### src/rtl/am_regmux.sv
// am_regmux: registered N-channel multiplexer with optional auto-scan.
//
// Selects one of CHANNELS input words, either from the external select s
// (manual mode) or from an internal scan counter (scan mode). The chosen word
// is captured in an output register. y exposes that register through an
// active-low output gate.
//
// Ports:
//   clk     rising-edge clock
//   rst     synchronous reset, active-high; clears all state
//   d       packed channel words, channel k at d[k*WIDTH +: WIDTH]
//   s       external select, or the scan preset when ld_sel=1
//   en_     active-low clock enable; 1 holds yreg/ch/cnt and clears wrap
//   scan    0 = manual select by s, 1 = auto-scan by the internal counter
//   ld_sel  scan mode only: use s this cycle and re-seed the counter from it
//   oe_     active-low output gate; 1 forces y to zero (combinational)
//   y       gated registered channel word
//   ch      index of the channel held in the output register
//   wrap    registered pulse: last capture was channel CHANNELS-1 in scan mode
module am_regmux #(
  parameter  int WIDTH    = 4,
  parameter  int CHANNELS = 2,
  localparam int SELW     = ($clog2(CHANNELS) > 1) ? $clog2(CHANNELS) : 1
) (
  input  logic                      clk,
  input  logic                      rst,
  input  logic [WIDTH*CHANNELS-1:0] d,
  input  logic [SELW-1:0]           s,
  input  logic                      en_,
  input  logic                      scan,
  input  logic                      ld_sel,
  input  logic                      oe_,
  output logic [WIDTH-1:0]          y,
  output logic [SELW-1:0]           ch,
  output logic                      wrap
);

  // One extra bit so CHANNELS itself is representable when it is a power of two.
  localparam logic [SELW:0] NUM_CH  = CHANNELS[SELW:0];
  localparam logic [SELW:0] LAST_CH = NUM_CH - {{SELW{1'b0}}, 1'b1};

  logic [WIDTH-1:0] yreg_q, yreg_d;
  logic [SELW-1:0]  ch_q, ch_d;
  logic [SELW-1:0]  cnt_q, cnt_d;
  logic             wrap_q, wrap_d;

  logic [SELW-1:0]  sel_s;
  logic             in_range_s;
  logic             is_last_s;
  logic [WIDTH-1:0] word_s;

  // Effective select and the word it addresses.
  always_comb begin
    sel_s      = s;
    in_range_s = 1'b0;
    is_last_s  = 1'b0;
    word_s     = {WIDTH{1'b0}};
    if (scan && !ld_sel) begin
      sel_s = cnt_q;
    end else begin
      sel_s = s;
    end
    in_range_s = ({1'b0, sel_s} < NUM_CH);
    is_last_s  = ({1'b0, sel_s} == LAST_CH);
    // Unused select codes (non power-of-two CHANNELS) capture zero.
    if (in_range_s) begin
      word_s = d[sel_s*WIDTH +: WIDTH];
    end else begin
      word_s = {WIDTH{1'b0}};
    end
  end

  // Next-state computation for the capture register, channel index, counter and wrap.
  always_comb begin
    yreg_d = yreg_q;
    ch_d   = ch_q;
    cnt_d  = cnt_q;
    wrap_d = 1'b0;
    if (en_) begin
      // Disabled: hold captured state, wrap is a one-cycle pulse so it drops.
      yreg_d = yreg_q;
      ch_d   = ch_q;
      cnt_d  = cnt_q;
      wrap_d = 1'b0;
    end else begin
      yreg_d = word_s;
      ch_d   = sel_s;
      if (scan) begin
        // The counter is only ever written with 0 or an in-range sel+1.
        if (is_last_s || !in_range_s) begin
          cnt_d = {SELW{1'b0}};
        end else begin
          cnt_d = sel_s + SELW'(1'b1);
        end
        wrap_d = is_last_s;
      end else begin
        // Manual mode freezes the counter so scanning can resume later.
        cnt_d  = cnt_q;
        wrap_d = 1'b0;
      end
    end
  end

  // State register with synchronous reset.
  always_ff @(posedge clk) begin
    if (rst) begin
      yreg_q <= {WIDTH{1'b0}};
      ch_q   <= {SELW{1'b0}};
      cnt_q  <= {SELW{1'b0}};
      wrap_q <= 1'b0;
    end else begin
      yreg_q <= yreg_d;
      ch_q   <= ch_d;
      cnt_q  <= cnt_d;
      wrap_q <= wrap_d;
    end
  end

  // Output gate is combinational on purpose: oe_ acts with zero latency.
  assign y    = oe_ ? {WIDTH{1'b0}} : yreg_q;
  assign ch   = ch_q;
  assign wrap = wrap_q;

endmodule
### config.mk
export PLATFORM = ihp-sg13g2
export DESIGN_NAME = am_regmux
export DESIGN_NICKNAME = d
export VERILOG_FILES = /design/src/rtl/am_regmux.sv
export SDC_FILE = /design/constraint.sdc
export NUM_CORES = 1
export LEC_CHECK = 0
export BUFFER_PORTS_ARGS = -buffer_cell sg13g2_buf_1
export CORE_AREA = 18 18 81 84
export DETAILED_ROUTE_END_ITERATION = 10
export DIE_AREA = 0 0 99 102
export PLACE_DENSITY = 0.37
export SYNTH_ARGS = -nofsm -noshare
export SYNTH_HDL_FRONTEND = slang
export SYNTH_SLANG_ARGS = --single-unit
### constraint.sdc
create_clock -name clk -period 2 [get_ports clk]
set_clock_uncertainty 0.1 [all_clocks]
set_input_delay 0.1 -clock clk [delete_from_list [all_inputs] [get_ports clk]]
set_output_delay 0.1 -clock clk [all_outputs]
set_load 0.02 [all_outputs]
Yosys cells after proc, flatten, opt, wreduce, memory -nomap -nowiden
Index checks and enable logic that the tools add are counted.

cells by class
  add/subtract/negate cells = 1
  multipliers = 0
  divide/modulo/power cells = 0
  magnitude comparators = 0
  equality and inequality tests = 0
  shift-type cells = 1
  mux-type cells = 3
  bitwise gates (word level) = 2
  reductions and logical operators = 4

operators by type and width
  cell                   count
  $shiftx A8 B4 Y4       1
  $mux W4                1
  $reduce_or A3 Y1       1
  $mux W1                2
  $not A1 Y1             2
  $reduce_and A2 Y1      1
  $add A1 B1 Y1 const B  1
  $logic_and A1 B1 Y1    1
  $logic_not A1 Y1       1

word-level totals
  flip-flop bits (word level) = 7
  bits in latches = 0
  memory bits (writable) = 0
  memory bits (read-only) = 0
  bits of input ports = 15
  output and inout bits = 6
  word-level logic and storage cells = 15
  memories kept = 0

Logic depth before layout (Yosys ltp)
Gate-level depths: netlist of the first run.

  word-level depth = 5
  gate-level depth with buffers = 4

Worst setup path before layout of the first run
OpenSTA, ideal clock, no wires.

  kind = input port to flip-flop
  start = input ld_sel
  end = register yreg_q[0]
  arrival = 522 ps
  path slack = 1239 ps
  cell stages on the path = 4
  path through = nand2b_2 mux2_2 nor3_1 nor4_1

on the way
  cells in the longest elaborated chain, start to end = 4

RTL lines
  what                    RTL line  text
  start: declaration      31        input logic ld_sel,
  $logic_not A1 Y1        58        if (scan && !ld_sel) begin
  $logic_and A1 B1 Y1     58
  $mux W1                 58
  $shiftx A8 B4 Y4        67        word_s = d[sel_s*WIDTH +: WIDTH];
  end signal: assignment  107       yreg_q <= {WIDTH{1'b0}};
  end signal: assignment  112       yreg_q <= yreg_d;
  end: declaration        42        logic [WIDTH-1:0] yreg_q, yreg_d;

No other way between the ends.
A chain may end at the register's enable or synchronous reset.

Worst setup path in the final report of the first run
  start = register cnt_q
  end = register yreg_q[1]

on the way
  cells in the longest elaborated chain, start to end = 2

RTL lines
  what                      RTL line  text
  start: declaration        44        logic [SELW-1:0] cnt_q, cnt_d;
  start signal: assignment  109       cnt_q <= {SELW{1'b0}};
  start signal: assignment  114       cnt_q <= cnt_d;
  $mux W1                   58
  $shiftx A8 B4 Y4          67

No other way between the ends.

==> summary.txt, run 1 <==
Synth area leaders -> dfrbpq_1 (50%), nor2b_1 (12%), nor3_1 (11%), nor4_1 (6.3%), mux2_2 (5.8%)
Vias -> 370
Cell Chain, Critical Path -> inv_1, mux2_2, nor3_1, nor4_1
Fill cell total of the finished layout -> 304
Psw -> 0.0567 mW
Pin count of the biggest net entering global routing -> 9
TNS Setup -> 0 ns
Req. time, crit path -> 1.91 ns
Worst-Skew Late Latency -> 0.15 ns
Die width -> 99 um
Max Cap Viol -> 0
Worst vdd ir -> 0.00125 V
Total Routing Usage GR -> 2.46%
Std-Cell Rows -> 17
Slowest CP cell -> dfrbpq_1
CTS root buffer -> buf_2
Sw frac -> 18.6%
Via/cell ratio -> 5.07
Max-fanout violation count -> 0
Tap cells -> 0
I/O Buffers -> 20
Area leader, netlist -> dfrbpq_1
Die Area -> 10100 um^2
CP max stage delay -> 0.19 ns
H-Tree Depth -> 1
WL per Instance -> 22.0 um
Final hold vios -> 0
Cell with the most instances after synthesis -> nor2b_1
Synth cell types -> 13
Crit path max fanout -> 6
Hold-fix buffers, CTS -> 0
Delay-heaviest family, CP -> flip-flops
Layout Nets -> 89
# DRC -> 0
First-pass GRT wire length -> 2.55 mm
Hold crit path type -> in -> reg
Post-DP Area -> 875 um^2
GPL Wtd Cong -> 0.487
Die height -> 102 um
Initial antenna violation count -> 0
Final instance area -> 907 um^2
Synth top cells by count -> nor2b_1 (9), nor3_1 (8), dfrbpq_1 (7), nor2_1 (4), nor4_1 (4)
Vias in the first global route -> 416
TritonCTS Buffers -> 3
Peak Freq -> 1250 MHz
Share of cells above drive strength 1 -> 8.22%
Synth top area share -> 50.0%
Sequential share of power -> 65.9%
CTS tree -> built
Yosys reg bits -> 7
Final setup viols -> 0
Synthesized area -> 686 um^2
Mapped Cells -> 43
Arrival @ worst endpoint -> 0.71 ns
Startpoint Class -> register
Gate power share -> 12.9%
Antenna Cells -> 0
P&R area growth vs syn -> 32.3%
Post-Route WL -> 1.60 mm
Avg Synthesized Cell Area -> 15.9 um^2
Cell Int Power -> 0.249 mW
Setup bufs post-CTS -> 0
Yosys warning count -> 1
RSZ-0062 raised after global routing -> false
Period utilization -> 40.1%
Buffers plus inverters on the worst setup path -> 1
Worst-Margin Slew -> 0.130 ns
Max Slew Vio Count -> 0
CP Capture Type -> register
Minimum clock period -> 0.802 ns
Starting Density -> 17.1%
Fin util -> 22.6%
Clock Power Share -> 21.2%
Num Clock Sinks -> 7
Critical path class -> reg -> reg
Static Leakage -> 192 nW
Maximum clock insertion buffer count -> 2
Relative slew margins -> 94.8%
Power Dens Cells -> 337 nW/um^2
Final ANT Viol Nets -> 0
CORE AREA -> 4010 um^2
Top Ports -> 21
Total congestion overflow -> 0
Post-DP HPWL -> 1.36 mm
Post-synth top flop -> dfrbpq_1
Resized cells post-CTS -> 0
Register area share after synthesis -> 50.0%
Total iterations of the first detailed-routing run -> 4
Status -> complete, no violations
Worst-path clk slew -> 0.05 ns
Starting DRT DRC Count -> 27
-- per-stage QoR --
step                instances  total power [mW]  setup slack, ns  hold slack [ns]
finish                     73             0.306             1.20           0.0709
global route               73             0.322             1.14           0.0816
CTS                        73             0.310             1.18           0.0768
detailed placement         69             0.244             1.11            0.200
global placement           69             0.244             1.11            0.197
floorplan                  49             0.228             1.24           0.0559
-- power by group through the flow --
stage	Combinational, mW	Sequential (mW)	Clock [mW]
6_report	0.0394	0.202	0.0649
5_1_grt	0.0445	0.202	0.0760
4_1_cts	0.0400	0.202	0.0682
3_5_place_dp	0.0399	0.205	0
3_3_place_gp	0.0397	0.205	0
2_1_floorplan	0.0236	0.205	0
-- kinds of logic (layout without fill, tap and decap cells) --
family          after synthesis  count (layout)  share of synthesized area (%)
buf+inv                       3              27                           2.65
mux                           2               2                           5.82
simple gates                 28              28                           37.8
flops                         7               7                           50.0
other cells                   1               7                           1.06
compound gates                2               2                           2.65
-- flip-flops by register name, indices dropped and copies added (netlist names) --
name and cells:
wrap 1, yreg_q 4, cnt_q 1, ch 1
-- layer usage --
metal   vias up  global-route usage, %  wire length, um
Metal1      205                      -                -
Metal2      159                   5.88              796
Metal3        6                   4.12              776
Metal4        0                      0               31
Metal5        -                      0                0
-- final cells by class --
class / instances / area [um^2] / share of cell area [%]
clock buffer: 3 / 27.2 / 3.00
clock inverter: 1 / 5.44 / 0.600
inverter: 2 / 10.9 / 1.20
multi-input combinational: 32 / 318 / 35.0
sequential: 7 / 343 / 37.8
tie: 7 / 50.8 / 5.60
timing repair buffer: 21 / 152 / 16.8
-- path summary, 6_finish.rpt --
check                               from                endpoint  slack [ns]  cells past startpoint
setup reg to reg      cnt_q$_SDFFE_PP0P_  yreg_q[1]$_SDFFE_PP0N_        1.20                      4
setup / recovery      cnt_q$_SDFFE_PP0P_  yreg_q[1]$_SDFFE_PP0N_        1.20                      4
hold reg to reg   yreg_q[2]$_SDFFE_PP0N_  yreg_q[2]$_SDFFE_PP0N_        0.21                      2
hold / removal                       rst         ch$_SDFFE_PP0N_        0.07                      2
-- cells in the final DEF, fill, tap and decap left out, drive strengths merged --
cell	count
inv	3
nor2	4
nand2b	3
o21ai	1
nor4	4
buf	24
mux2	2
tiehi	7
dfrbpq	7
nor3	8
a21oi	1
nor2b	9
(Power assumes the default switching activity.)
==> inputs of run 2 (changes only) <==
- ABC_AREA: unset -> 1
- PLACE_DENSITY: 0.37 -> 0.38
- clock period: 2 -> 0.8 ns (I/O delays scaled with it)
==> run 2 against run 1 <==
  * Sequential power rose by 150%
  * Maximum frequency rose by 0.44%
  * Cell count rose by 29%
  * Synthesized cell count rose by 30%
  * Count of clock-buffer cells in the layout did not move
  * Highest routed layer unchanged
==> summary.txt, run 2 <==
Status -> complete, no violations
Startpoint Class -> register
Die width -> 99 um
Post-DP Area -> 1000 um^2
Fin util -> 27.1%
Post-Route WL -> 1.66 mm
Yosys reg bits -> 7
Sequential share of power -> 64.1%
Total Routing Usage GR -> 2.71%
Gate power share -> 15.4%
Static Leakage -> 181 nW
Starting Density -> 18.8%
Antenna Cells -> 0
Critical path class -> reg -> reg
Final setup viols -> 0
# DRC -> 0
Peak Freq -> 1250 MHz
Crit. Startpoint -> cnt_q$_SDFFE_PP0P_
Final hold vios -> 0
Req. time, crit path -> 0.73 ns
Hold Path Cell Cnt -> 5
Tap cells -> 0
Maximum clock insertion buffer count -> 2
Hold crit path type -> in -> reg
Synth area leaders -> dfrbpq_1 (46%), nand2_1 (11%), inv_1 (8.0%), a21oi_2 (7.7%), nand3_1 (6.0%)
Layout Cells excl Fill -> 94
Clock Power Share -> 20.5%
Post-DP HPWL -> 1.42 mm
GPL Wtd Cong -> 0.454
CTS tree -> built
Arrival @ worst endpoint -> 0.73 ns
Synth top area share -> 45.5%
Yosys warning count -> 1
Max reg flops -> 4
R2R depth -> 5
Synthesized area -> 753 um^2
Via/cell ratio -> 4.30
P&R area growth vs syn -> 44.1%
Period utilization -> 99.8%
TritonCTS Buffers -> 3
Area leader, netlist -> dfrbpq_1
Total congestion overflow -> 0
Power Dens Cells -> 724 nW/um^2
Avg Synthesized Cell Area -> 13.4 um^2
Top Ports -> 21
Initial antenna violation count -> 0
Worst Setup EP -> yreg_q[1]$_SDFFE_PP0N_
TNS Setup -> 0 ns
Setup ws final -> 0.00145 ns
Vias in the first global route -> 472
CTS root buffer -> buf_2
Mapped Cells -> 56
Post-synth top flop -> dfrbpq_1
Commonest non-fill, non-tap cell in the layout -> buf_1
I/O Buffers -> 20
Std-Cell Rows -> 17
Max Cap Viol -> 0
Sw frac -> 19.8%
First-pass GRT wire length -> 2.88 mm
R2R Setup Slk -> 0.001 ns
Final instance area -> 1090 um^2
Max Slew Vio Count -> 0
Vias -> 404
Psw -> 0.156 mW
CP Capture Type -> register
Minimum clock period -> 0.799 ns
Largest reg by FF count -> yreg_q
Crit path max fanout -> 4
Pin count of the biggest net entering global routing -> 9
H-Tree Depth -> 1
Synth top cells by count -> inv_1 (11), nand2_1 (11), dfrbpq_1 (7), nand3_1 (5), o21ai_1 (5)
CORE AREA -> 4010 um^2
Die height -> 102 um
Share of cells above drive strength 1 -> 19.1%
Relative slew margins -> 94.8%
Hold_ws -> 0.0427 ns
Final ANT Viol Nets -> 0
Design Power -> 0.786 mW
Setup bufs post-CTS -> 0
RSZ-0062 raised after global routing -> true
Starting DRT DRC Count -> 9
Worst-Skew Late Latency -> 0.15 ns
Max-fanout violation count -> 0
Num Clock Sinks -> 7
Layout Nets -> 110
WL per Instance -> 17.7 um
Worst-Margin Slew -> 0.130 ns
Place WS -> -0.00446 ns
Cell Int Power -> 0.630 mW
Reg2reg start -> cnt_q$_SDFFE_PP0P_
Die Area -> 10100 um^2
Reg2Reg Capture Point -> yreg_q[1]$_SDFFE_PP0N_
Worst-path clk slew -> 0.05 ns
Fill cell total of the finished layout -> 312
Placed cells -> 88
Worst vdd ir -> 0.00191 V
Synth cell types -> 14
Total iterations of the first detailed-routing run -> 2
Most frequent cells in the layout -> buf_1 (24), nand2_1 (11), inv_1 (11)
Register area share after synthesis -> 45.5%
## run 2: cell count changes in the layout (fill, tap and decap cells not counted), sizes merged, moves of 3 or more
| cell | previous run | this run |
|---|---|---|
| inv | 3 | 13 |
| buf | 24 | 30 |
| o21ai | 1 | 5 |
| nor2b | 9 | 4 |
| nand2 | 0 | 12 |
| nor4 | 4 | 0 |
| nand3 | 0 | 5 |
| a21oi | 1 | 6 |
| nor3 | 8 | 1 |
| nand2b | 3 | 0 |
## run 2: worst max-delay path: stages (launching register included)
cell	delay (ns)
dfrbpq_2	0.19
nand3_1	0.10
buf_2	0.12
nand3_1	0.04
nand2_1	0.06
a21oi_2	0.06
## run 2: kinds of logic after synthesis
| family | Yosys count | share of synthesized area [%] |
|---|---|---|
| compound gates | 11 | 16.1 |
| simple gates | 24 | 27.0 |
| flops | 7 | 45.5 |
| other cells | 1 | 0.964 |
| buf+inv | 13 | 10.4 |
## run 2: final cells by class
class	count	area, um^2	area share [%]
clock inverters	1	5.44	0.502
flip-flops and latches	7	345	31.8
tie cells	7	50.8	4.68
repair buffers	29	245	22.6
clock buffers	3	27.2	2.51
multi-input cells	35	339	31.3
inverters	12	72.6	6.69
## run 2: what timing repair did
| action | in CTS | in global routing |
|---|---|---|
| cloned | 0 | 0 |
| resized for setup | 0 | 5 |
| hold buffers | 2 | 0 |
| pin swaps | 6 | 3 |
| setup endpoints to repair | 4 | 7 |
| endpoints found under the hold margin | 3 | 0 |
## run 2: how the worst min path moves through the flow
stage | start | to
2_1_floorplan | rst | cnt_q$_SDFFE_PP0P_
3_3_place_gp | rst | wrap$_SDFF_PP0_
3_5_place_dp | rst | wrap$_SDFF_PP0_
4_1_cts | en_ | wrap$_SDFF_PP0_
5_1_grt | d[4] | yreg_q[0]$_SDFFE_PP0N_
6_report | d[5] | yreg_q[1]$_SDFFE_PP0N_
## run 2: routing by layer
| metal | part of all wire, % | wire [um] | global-route usage [%] |
|---|---|---|---|
| Metal2 | 60 | 998 | 7.52 |
| Metal3 | 39 | 651 | 3.72 |
| Metal4 | 0.54 | 9 | 0 |
| Metal5 | 0 | 0 | 0 |
## run 2: power by group through the flow
stage,registers [mW],clock network (mW),logic (mW)
final,0.504,0.161,0.121
after global placement,0.510,0,0.113
after global routing,0.505,0.189,0.139
after detailed placement,0.510,0,0.113
after floorplan,0.510,0,0.0631
after CTS,0.503,0.174,0.119
